--- src/rtl/csm_pkg.sv ---
// Shared definitions for the shared-memory port controllers.
package csm_pkg;

    localparam int DEF_DATABITS = 8;
    localparam int DEF_ERRBITS  = 2;
    localparam int DEF_TIMEOUT  = 15;

    typedef enum logic [1:0] {
        ERR_OK          = 2'b00,
        ERR_LOCKED      = 2'b01,
        ERR_BAD_RELEASE = 2'b10,
        ERR_TIMEOUT     = 2'b11
    } err_t;

    typedef enum logic [2:0] {
        IDLE   = 3'd0,
        W_DATA = 3'd1,
        W_MEM  = 3'd2,
        R_MEM  = 3'd3,
        R_WAIT = 3'd4,
        RESP   = 3'd5
    } port_state_t;

endpackage

--- src/rtl/csm_timeout_ctr.sv ---
// Memory-wait watchdog: counts cycles spent waiting on the arbiter.
module csm_timeout_ctr #(
    parameter int TIMEOUT = 15
) (
    input  logic clk,
    input  logic reset_n,
    input  logic i_clear,
    input  logic i_enable,
    output logic o_expired
);

    localparam int CW = $clog2(TIMEOUT + 1);
    // The final wait cycle is the one whose closing edge brings the count to TIMEOUT.
    localparam logic [CW-1:0] LAST = CW'(TIMEOUT - 1);

    logic [CW-1:0] r_cnt;

    // Clear on entry to a memory wait, advance once per waiting cycle.
    always_ff @(posedge clk or negedge reset_n) begin
        if (!reset_n) begin
            r_cnt <= '0;
        end else if (i_clear) begin
            r_cnt <= '0;
        end else if (i_enable) begin
            r_cnt <= r_cnt + 1'b1;
        end
    end

    assign o_expired = i_enable && (r_cnt == LAST);

endmodule

--- src/rtl/csm_port_ctrl.sv ---
// Processor-side port controller for the shared memory and its lock.
//
// state  | meaning
// IDLE   | ready, ack=1, command decoded when enable=1
// W_DATA | write address held, capturing write data
// W_MEM  | write request to arbiter, waiting for grant
// R_MEM  | read request to arbiter, waiting for grant
// R_WAIT | read granted, waiting for read data
// RESP   | one-cycle completion, ack=1, err valid
module csm_port_ctrl
    import csm_pkg::*;
#(
    parameter int DATABITS = DEF_DATABITS,
    parameter int ERRBITS  = DEF_ERRBITS,
    parameter int TIMEOUT  = DEF_TIMEOUT
) (
    input  logic                clk,
    input  logic                reset_n,
    input  logic [DATABITS-1:0] in_AD,
    input  logic                rw,
    input  logic                enable,
    input  logic                hold,
    input  logic                release_req,
    output logic                ack,
    output logic [ERRBITS-1:0]  err,
    output logic [DATABITS-1:0] out_data,
    output logic                mem_req,
    output logic                mem_we,
    output logic [DATABITS-1:0] mem_addr,
    output logic [DATABITS-1:0] mem_wdata,
    input  logic                mem_gnt,
    input  logic                mem_rvalid,
    input  logic [DATABITS-1:0] mem_rdata,
    output logic                lock_req,
    output logic                lock_rel,
    input  logic                lock_other
);

    port_state_t         r_state;
    port_state_t         w_next;
    logic                r_owner;
    logic [ERRBITS-1:0]  r_err;
    logic [DATABITS-1:0] r_out_data;
    logic                r_mem_req;
    logic                r_mem_we;
    logic [DATABITS-1:0] r_mem_addr;
    logic [DATABITS-1:0] r_mem_wdata;
    logic                r_lock_req;
    logic                r_lock_rel;

    logic                w_err_load;
    err_t                w_err_val;
    logic                w_lock_req;
    logic                w_lock_rel;
    logic                w_rdata_load;
    logic                w_tmo_clr;
    logic                w_tmo_en;
    logic                w_expired;

    assign w_tmo_en  = (r_state == W_MEM) || (r_state == R_MEM) || (r_state == R_WAIT);
    assign w_tmo_clr = ((w_next == W_MEM) && (r_state != W_MEM)) ||
                       ((w_next == R_MEM) && (r_state != R_MEM));

    csm_timeout_ctr #(
        .TIMEOUT (TIMEOUT)
    ) u_tmo (
        .clk       (clk),
        .reset_n   (reset_n),
        .i_clear   (w_tmo_clr),
        .i_enable  (w_tmo_en),
        .o_expired (w_expired)
    );

    // Next-state and completion decode; timeout outranks a same-cycle grant or rvalid.
    always_comb begin
        w_next       = r_state;
        w_err_load   = 1'b0;
        w_err_val    = ERR_OK;
        w_lock_req   = 1'b0;
        w_lock_rel   = 1'b0;
        w_rdata_load = 1'b0;
        case (r_state)
            IDLE: begin
                if (enable) begin
                    if (hold) begin
                        w_next     = RESP;
                        w_err_load = 1'b1;
                        if (lock_other) w_err_val  = ERR_LOCKED;
                        else            w_lock_req = 1'b1;
                    end else if (release_req) begin
                        w_next     = RESP;
                        w_err_load = 1'b1;
                        if (r_owner) w_lock_rel = 1'b1;
                        else         w_err_val  = ERR_BAD_RELEASE;
                    end else if (lock_other && !r_owner) begin
                        w_next     = RESP;
                        w_err_load = 1'b1;
                        w_err_val  = ERR_LOCKED;
                    end else begin
                        w_next = rw ? W_DATA : R_MEM;
                    end
                end
            end
            W_DATA: w_next = W_MEM;
            W_MEM: begin
                if (w_expired) begin
                    w_next     = RESP;
                    w_err_load = 1'b1;
                    w_err_val  = ERR_TIMEOUT;
                end else if (mem_gnt) begin
                    w_next     = RESP;
                    w_err_load = 1'b1;
                end
            end
            R_MEM: begin
                if (w_expired) begin
                    w_next     = RESP;
                    w_err_load = 1'b1;
                    w_err_val  = ERR_TIMEOUT;
                end else if (mem_gnt) begin
                    w_next = R_WAIT;
                end
            end
            R_WAIT: begin
                if (w_expired) begin
                    w_next     = RESP;
                    w_err_load = 1'b1;
                    w_err_val  = ERR_TIMEOUT;
                end else if (mem_rvalid) begin
                    w_next       = RESP;
                    w_err_load   = 1'b1;
                    w_rdata_load = 1'b1;
                end
            end
            RESP:    w_next = IDLE;
            default: w_next = IDLE;
        endcase
    end

    // State, lock ownership and registered outputs; arbiter strobes follow the next state.
    always_ff @(posedge clk or negedge reset_n) begin
        if (!reset_n) begin
            r_state     <= IDLE;
            r_owner     <= 1'b0;
            r_err       <= '0;
            r_out_data  <= '0;
            r_mem_req   <= 1'b0;
            r_mem_we    <= 1'b0;
            r_mem_addr  <= '0;
            r_mem_wdata <= '0;
            r_lock_req  <= 1'b0;
            r_lock_rel  <= 1'b0;
        end else begin
            r_state    <= w_next;
            r_mem_req  <= (w_next == W_MEM) || (w_next == R_MEM);
            r_mem_we   <= (w_next == W_MEM);
            r_lock_req <= w_lock_req;
            r_lock_rel <= w_lock_rel;
            if (w_lock_req) r_owner <= 1'b1;
            else if (w_lock_rel) r_owner <= 1'b0;
            if (w_err_load) r_err <= ERRBITS'(w_err_val);
            if (w_rdata_load) r_out_data <= mem_rdata;
            if ((r_state == IDLE) && ((w_next == W_DATA) || (w_next == R_MEM)))
                r_mem_addr <= in_AD;
            if (r_state == W_DATA) r_mem_wdata <= in_AD;
        end
    end

    assign ack       = (r_state == IDLE) || (r_state == RESP);
    assign err       = r_err;
    assign out_data  = r_out_data;
    assign mem_req   = r_mem_req;
    assign mem_we    = r_mem_we;
    assign mem_addr  = r_mem_addr;
    assign mem_wdata = r_mem_wdata;
    assign lock_req  = r_lock_req;
    assign lock_rel  = r_lock_rel;

endmodule

--- config.mk ---
export PLATFORM = asap7
export DESIGN_NAME = csm_port_ctrl
export DESIGN_NICKNAME = d
export VERILOG_FILES = /design/src/rtl/csm_pkg.sv /design/src/rtl/csm_timeout_ctr.sv /design/src/rtl/csm_port_ctrl.sv
export SDC_FILE = /design/constraint.sdc
export NUM_CORES = 1
export LEC_CHECK = 0
export BUFFER_PORTS_ARGS = -buffer_cell BUFx2_ASAP7_75t_R
export CAP_MARGIN = 20
export CORE_ASPECT_RATIO = 1.1
export CORE_MARGIN = 0.75
export CORE_UTILIZATION = 30
export CORNER = BC
export CTS_CLUSTER_SIZE = 8
export DETAILED_ROUTE_END_ITERATION = 7
export PLACE_DENSITY = 0.49
export SETUP_SLACK_MARGIN = 30.0
export SLEW_MARGIN = 20
export SYNTH_ARGS = -nofsm -noshare
export SYNTH_HDL_FRONTEND = slang
export SYNTH_HIERARCHICAL = 1
export SYNTH_MINIMUM_KEEP_SIZE = 0
export SYNTH_SLANG_ARGS = --single-unit
--- constraint.sdc ---
# times in ps, capacitances in fF
create_clock -name clk -period 310 [get_ports clk]
set_input_delay 46.5 -clock clk [delete_from_list [all_inputs] [get_ports clk]]
set_output_delay 46.5 -clock clk [all_outputs]
set_load 1 [all_outputs]
==> results.toml, run 1 <==
[power]
p_clk_frac = 0.106
ir_drop_mv = 4.19
power_frac_comb = 0.525
swShare = 0.369
p_sw_uw = 351
power.density_nw_per_um2 = 26900
seqPwrFrac = 0.368
power.static_leakage_nw = 15.5
intPower_uw = 601
total_power_uw = 952

[logic_synthesis]
synth_comb_area_leader = "simple AND/OR/NAND/NOR gates"
synth_seq_cells = 37
ys_seq_area_frac = 0.513
synth_xor_area_frac = 0.0176
synth-compound-area-share = 0.171
ys_types = 31
synth_warnings = 33
avgSynthCellArea_sq_um = 0.139
synthesis.area_sq_um = 27.4
netlist_instances = 197
synth-adder-area-share = 0
yosys.area_share.simple = 0.193

[status]
outcome = "finished clean"

[setup_path]
cp_slowest_stage_delay_ps = 56
crit_arrival_ps = 299
worstSetupEndpointType = "register"
critPathKind = "reg2reg"
path_cells = "AND2x2 -> AND2x2 -> OR2x2 -> AND4x2 -> OR2x2 -> AOI221x1 -> BUFx3 -> AND3x1 -> AO21x2"
crit_path_start_kind = "register"
cp_slowest_cell = "DFFASRHQNx1"
reg2reg_slack_ps = 46
crit_fanout = 9
cp_data_required_time_ps = 345

[final_layout]
final_cells = 365
final_nets = 317
multi_input_area_sq_um = 10.4
n_antenna_cell = 0
area_delta_synth_final_pct = 29.5
seqCellArea_sq_um = 14.0
fillers = 489
drive_gt1_frac = 0.362

[cts]
clkSinkCount = 37
cts_root_buf = "BUFx2"
cts-buffers-inserted = 5
cts_max_level = 2
cts_buffer_depth = 2
cts_tree = "built"
clk_pin_slew_ps = 26
clk_latency_ps = 38

[die]
pin_count = 56
initial_utilization = 0.310
num_rows = 36
dieArea_sq_um = 122
die_h_um = 11.5
die_w_um = 10.6
core-area_sq_um = 88.2

[detailed_routing]
wire_per_inst_um = 1.39
ant_nets = 0
drt_iter0_markers = 78
viasPerCell = 5.29
drt-total-wl_um = 509
drc = 0
first_pass_iters = 3
dr_total_vias = 1932

[place]
dpl.hpwl_um = 385
dp_cells = 353
port-buffer-count = 55
gp_congestion = 0.499

[sta]
setup_tns_ps = 0
timing.fmax_mhz = 3790
hold_viol_final = 0
maxSlewHeadroom = 0.621
tightest_slew_ps = 121
report.final.slew_viol_count = 0
setup_violations = 0
clock_skew_ps = 2.89
finalCritPeriodShare = 0.852
grt_setup_unrepaired = "false"
min_period_ps = 264

[global_route]
groute.usage.overall = 0.0533
grt_pass1_vias = 1862
grt_max_degree = 38
grt_overflow_total = 0
grt_pass1_wl_um = 848

[hold_path]
min_path_type = "in2reg"

[job]
drv_cap = 0
==> cells in the mapped netlist <==
cell | number | share of area
AO21x1 | 22 | 0.070
AO222x2 | 1 | 0.0064
AND4x1 | 1 | 0.0037
AND5x1 | 2 | 0.0085
AO32x1 | 1 | 0.0043
XOR2x2 | 1 | 0.0059
BUFx6f | 2 | 0.011
NAND2x2 | 1 | 0.0053
XNOR2x2 | 2 | 0.012
DFFASRHQNx1 | 37 | 0.51
BUFx3 | 1 | 0.0032
INVx1 | 42 | 0.067
AO21x2 | 9 | 0.034
OA211x2 | 4 | 0.017
INVx2 | 3 | 0.0064
AOI221x1 | 1 | 0.0075
OR4x1 | 1 | 0.0037
OA21x2 | 3 | 0.011
BUFx2 | 4 | 0.011
NOR2x1 | 22 | 0.070
OR2x2 | 2 | 0.0064
OAI21x1 | 1 | 0.0043
AND3x1 | 13 | 0.042
OA31x2 | 1 | 0.0080
TIEHIx1 | 2 | 0.0032
AND4x2 | 2 | 0.0085
AND2x2 | 6 | 0.019
OR3x1 | 5 | 0.016
BUFx4f | 1 | 0.0043
NAND2x1 | 3 | 0.0096
AO211x2 | 1 | 0.0085
==> sequential cells by signal, indices dropped and copies added, names as in the netlist <==
signal / cells
err: 2
lock_rel: 1
lock_req: 1
mem_addr: 8
mem_wdata: 8
mem_we: 1
out_data: 8
r_owner: 1
r_state: 3
u_tmo/r_cnt: 4
==> area by class of cell <==
| class | instances | share of cell area |
|---|---|---|
| Clock buffer | 7 | 0.0173 |
| Clock inverter | 1 | 0.00206 |
| Inverter | 45 | 0.0572 |
| Multi-Input combinational cell | 105 | 0.295 |
| Sequential cell | 37 | 0.396 |
| Tap cell | 72 | 0.0593 |
| Tie cell | 37 | 0.0457 |
| Timing Repair Buffer | 61 | 0.128 |
==> worst paths after layout <==
| kind | start | cells past startpoint | endpoint |
|---|---|---|---|
| max | r_state[1] | 9 | mem_addr[0] |
| min | mem_rdata[1] | 2 | out_data[1] |
| max reg2reg | r_state[1] | 9 | mem_addr[0] |
| min reg2reg | mem_addr[4] | 2 | mem_addr[4] |
| max in group asynchronous | reset_n | 1 | out_data[6] |
| min in group asynchronous | reset_n | 1 | lock_req |
==> worst max-delay path: cells and delay by family, from the launching register on <==
kind / cells / cell delay, ps
compound gates: 2 / 40
buf+inv: 1 / 27
flops: 1 / 56
simple gates: 6 / 136
==> power by group through the flow <==
stage	Combinational [mW]	Clock, mW	Sequential [mW]
after global routing	0.530	0.110	0.357
final	0.500	0.101	0.350
after global placement	0.485	0	0.363
after CTS	0.486	0.104	0.358
after floorplan	0.391	0	0.348
after detailed placement	0.484	0	0.363
==> cells by family after synthesis <==
kind of cell | count (synthesis)
compound gates | 44
xor+xnor | 3
buf+inv | 53
flops | 37
other cells | 2
simple gates | 58
==> layer usage <==
metal / vias up / track usage / wire, um
M6: 0 / 0 / 0
M2: 1020 / 0.125 / 212
M4: 34 / 0.0248 / 44
M1: 777 / - / -
M3: 101 / 0.0969 / 230
M7: - / 0 / 0
M5: 0 / 0.0176 / 22
==> through the flow <==
stage           util  cell area, sq um  setup WS, ps  hold slack, ps
2_1_floorplan      -              28.9          33.4            29.6
3_3_place_gp   0.390              34.4          37.6            50.4
3_5_place_dp   0.390              34.4          36.9            50.0
4_1_cts        0.398              35.1          33.0            16.7
5_1_grt        0.402              35.4          37.9            14.3
6_report       0.402              35.4          45.9            17.8
==> timing repair <==
action,in CTS,in global routing
endpoints found under the setup margin,0,16
hold buffers,0,0
resized for setup,0,0
setup buffers,0,4
==> cell usage in the layout, fill, tap and decap left out, types with 3 or more instances in the layout <==
master / instances
BUFx2: 61
INVx1: 41
DFFASRHQNx1: 37
TIEHIx1: 37
AO21x1: 22
NOR2x1: 22
AND3x1: 13
AO21x2: 9
AND2x2: 6
BUFx3: 6
OR3x1: 5
INVx2: 4
OA211x2: 4
NAND2x1: 3
OA21x2: 3
Note: power is estimated with default switching activity, not from simulation.
==> run 2: changes to the inputs <==
BUFFER_PORTS_ARGS = -buffer_cell BUFx3_ASAP7_75t_R   (was -buffer_cell BUFx2_ASAP7_75t_R)
==> results.toml, run 2 (same netlist as run 1, synthesis figures left out) <==
[detailed_routing]
drc = 0
wire_per_inst_um = 1.42
ant_nets = 0
dr_total_vias = 1938
viasPerCell = 5.31
first_pass_iters = 3
drt-total-wl_um = 517
drt_iter0_markers = 65

[final_layout]
n_antenna_cell = 0
layout_commonest_cell = "BUFx3"
drive_gt1_frac = 0.362
fillers = 472
area_delta_synth_final_pct = 33.3
seqCellArea_sq_um = 14.0
multi_input_area_sq_um = 10.4
final_cell_mix = "61 x BUFx3, 41 x INVx1, 37 x DFFASRHQNx1, 37 x TIEHIx1"
final_nets = 317

[sta]
clock_skew_ps = 3.51
hold_viol_final = 0
whs_ps = 12.4
report.final.slew_viol_count = 0
maxSlewHeadroom = 0.671
min_period_ps = 271
setup_tns_ps = 0
timing.fmax_mhz = 3690
tightest_slew_ps = 105
grt_setup_unrepaired = "false"
setup_violations = 0
finalCritPeriodShare = 0.875

[global_route]
grt_overflow_total = 0
grt_max_degree = 38
groute.usage.overall = 0.0536
grt_pass1_wl_um = 845
grt_pass1_vias = 1857

[power]
ir_drop_mv = 4.38
power.density_nw_per_um2 = 27800
power.static_leakage_nw = 17.0

[cts]
clk_latency_ps = 39
ctsResizeCount = 0
hold_buffers = 0
cts-buffers-inserted = 5
postCtsSetupBuffers = 0
cts_root_buf = "BUFx2"
cts_buffer_depth = 2
clkSinkCount = 37
clk_pin_slew_ps = 27
cts_max_level = 2
cts_tree = "built"

[setup_path]
critPathKind = "reg2reg"
path_buf_inv = 1
cp_top_family = "simple AND/OR/NAND/NOR gates"
crit_path_start_kind = "register"
cp_data_required_time_ps = 347
cp_slowest_stage_delay_ps = 61
worstSetupEndpointType = "register"
cp_slowest_cell = "DFFASRHQNx1"
crit_fanout = 9
path_cells = "AND2x2 -> AND2x2 -> OR2x2 -> AND4x2 -> OR2x2 -> AOI221x1 -> BUFx3 -> AND3x1 -> AO21x2"
crit_start = "r_state[1]"
crit_arrival_ps = 308
regToRegStartpoint = "r_state[1]"

[hold_path]
min_path_type = "in2async"

[status]
outcome = "finished clean"

[place]
dpl.hpwl_um = 382
port-buffer-count = 55
gp_congestion = 0.499

[die]
pin_count = 56
die_w_um = 10.6
core-area_sq_um = 88.2
die_h_um = 11.5
num_rows = 36
initial_utilization = 0.310
dieArea_sq_um = 122

[job]
drv_cap = 0
## run 2: cell type report
type	count	area share
repair buffers	61	0.146
clock inverters	1	0.00240
flip-flops and latches	37	0.385
inverters	45	0.0556
multi-input cells	105	0.286
clock buffers	7	0.0228
well taps	72	0.0576
tie cells	37	0.0444
## run 2: per-layer routing
| metal | vias to the layer above | routed length, um | global-route usage |
|---|---|---|---|
| M7 | - | 0 | 0 |
| M6 | 0 | 0 | 0 |
| M5 | 0 | 20 | 0.0172 |
| M4 | 33 | 45 | 0.0241 |
| M3 | 94 | 228 | 0.0979 |
| M2 | 1034 | 223 | 0.126 |
| M1 | 777 | - | - |
## run 2: per-stage QoR
step	power, mW	setup WS [ps]	instances	instance area (sq um)	util
2_1_floorplan	0.739	33.4	232	28.9	-
3_3_place_gp	0.880	36.2	353	35.2	0.399
3_5_place_dp	0.879	36.6	353	35.2	0.399
4_1_cts	1.01	31.4	361	36.1	0.410
5_1_grt	1.06	29.9	365	36.5	0.414
6_report	1.01	38.8	365	36.5	0.414
## run 2: power by group
part	internal, mW	total, mW	leakage, nW	switching [mW]
Clock	0.0675	0.131	0.739	0.0630
Combinational	0.295	0.531	12.1	0.235
Sequential	0.292	0.351	4.16	0.0596
## run 2: path summary, 6_finish.rpt
path | end | slack [ps] | cells past startpoint
setup reg to reg | mem_addr[7] | 39 | 9
setup / recovery | mem_addr[7] | 39 | 9
min in group clk | mem_wdata[3] | 17 | 2
hold / removal | lock_req | 12 | 1
max in group asynchronous | mem_we | 273 | 1
hold reg to reg | mem_addr[4] | 51 | 2
==> run 3: changes to the inputs <==
CORE_UTILIZATION = 53   (was 30)
PLACE_DENSITY = 0.78   (was 0.49)
==> results.toml, run 3 (same netlist as run 1, synthesis figures left out) <==
[sta]
min_period_ps = 271
timing.fmax_mhz = 3700
layout_setup_ws_ps = 39.5
whs_ps = 13.5
setup_tns_ps = 0
report.final.slew_viol_count = 0
clock_skew_ps = 3.10
setup_violations = 0
maxSlewHeadroom = 0.673
finalCritPeriodShare = 0.873
hold_viol_final = 0
grt_setup_unrepaired = "false"
tightest_slew_ps = 105

[setup_path]
reg2reg_to = "mem_addr[6]"
critPathKind = "reg2reg"
rr_worst_depth = 9
cp_data_required_time_ps = 346
worstSetupEndpointType = "register"
regToRegStartpoint = "r_state[1]"
crit_start = "r_state[1]"
crit_fanout = 9
reg2reg_slack_ps = 39
crit_end = "mem_addr[6]"
crit_path_start_kind = "register"
crit_arrival_ps = 306

[final_layout]
final_cells = 347
multi_input_area_sq_um = 10.5
area_delta_synth_final_pct = 30.7
final_cell_mix = "61 x BUFx3, 41 x INVx1, 37 x DFFASRHQNx1, 37 x TIEHIx1"
fillers = 290
layout_commonest_cell = "BUFx3"
drive_gt1_frac = 0.365
n_antenna_cell = 0
seqCellArea_sq_um = 14.0
final_nets = 317

[cts]
cts-buffers-inserted = 5
clkSinkCount = 37
clk_pin_slew_ps = 26
cts_root_buf = "BUFx2"
cts_tree = "built"
cts_max_level = 2
hold_buffers = 0
clk_latency_ps = 39
cts_buffer_depth = 2

[detailed_routing]
first_pass_iters = 3
drc = 0
wire_per_inst_um = 1.43
drt-total-wl_um = 496
ant_nets = 0
dr_total_vias = 2040
viasPerCell = 5.88
drt_iter0_markers = 34

[status]
outcome = "finished clean"

[die]
core-area_sq_um = 49.6
initial_utilization = 0.551
dieArea_sq_um = 75.4
die_h_um = 9.03
die_w_um = 8.35
pin_count = 56
num_rows = 27

[power]
power.static_leakage_nw = 16.8
power.density_nw_per_um2 = 27700
total_power_uw = 990
ir_drop_mv = 5.09

[job]
drv_cap = 0

[global_route]
use_m2 = 0.189
grt_max_degree = 38
grt_overflow_total = 0
grt_pass1_vias = 1921
groute.usage.overall = 0.0888
m4_usage = 0.0360
gr-usage-m3 = 0.178
grt_pass1_wl_um = 837
busiest_layer = "M2"

[place]
place_ws_ps = 39.9
dp_cells = 335
port-buffer-count = 55
gp_congestion = 0.541
dpl.hpwl_um = 381

[hold_path]
min_path_type = "in2async"
run 3: cell types whose count changed in the layout (fill, tap and decap cells not counted), sizes merged:
cell	before	now
BUF	68	67
INV	46	47
run 3: critical path, stage by stage, from the launching register on:
cell and delay (ps):
DFFASRHQNx1 62, AND2x2 25, AND2x2 18, OR2x2 22, AND4x2 35, OR2x2 22
AOI221x1 23, BUFx3 27, AND3x1 15, AO21x2 17
run 3: layout make-up:
type | count | share of cell area
Tap cell | 54 | 0.0441
Clock inverter | 2 | 0.00449
Timing Repair Buffer | 61 | 0.149
Clock buffer | 6 | 0.0151
Tie cell | 37 | 0.0453
Sequential cell | 37 | 0.392
Inverter | 45 | 0.0567
Multi-Input combinational cell | 105 | 0.293
run 3: timing repair:
action	CTS	global route
setup buffers	0	4
endpoints found under the setup margin	0	16
gates resized for setup	0	1
run 3: stage by stage:
stage | utilization | cell area, sq um
2_1_floorplan | - | 28.9
3_3_place_gp | 0.699 | 34.7
3_5_place_dp | 0.699 | 34.7
4_1_cts | 0.713 | 35.4
5_1_grt | 0.720 | 35.7
6_report | 0.720 | 35.7
run 3: routing by layer:
metal	wire [um]	up-vias	share of wire
M2	175	1072	0.35
M6	0	0	0
M7	0	-	0
M1	-	777	-
M4	54	40	0.11
M3	241	151	0.49
M5	25	0	0.050
run 3: worst min-delay path by stage:
stage / start / to / slack, ps / depth (start not counted)
2_1_floorplan: reset_n / err[0] / 30 / 0
3_3_place_gp: mem_addr[6] / mem_addr[6] / 50 / 2
3_5_place_dp: mem_addr[1] / mem_addr[1] / 50 / 2
4_1_cts: reset_n / lock_req / 15 / 1
5_1_grt: reset_n / lock_req / 13 / 1
6_report: reset_n / lock_req / 13 / 1
run 3: power breakdown:
group	total, mW	switching (mW)	leakage, nW	internal (mW)
Combinational	0.531	0.235	12.1	0.296
Clock	0.103	0.0628	0.484	0.0402
Sequential	0.355	0.0638	4.16	0.292
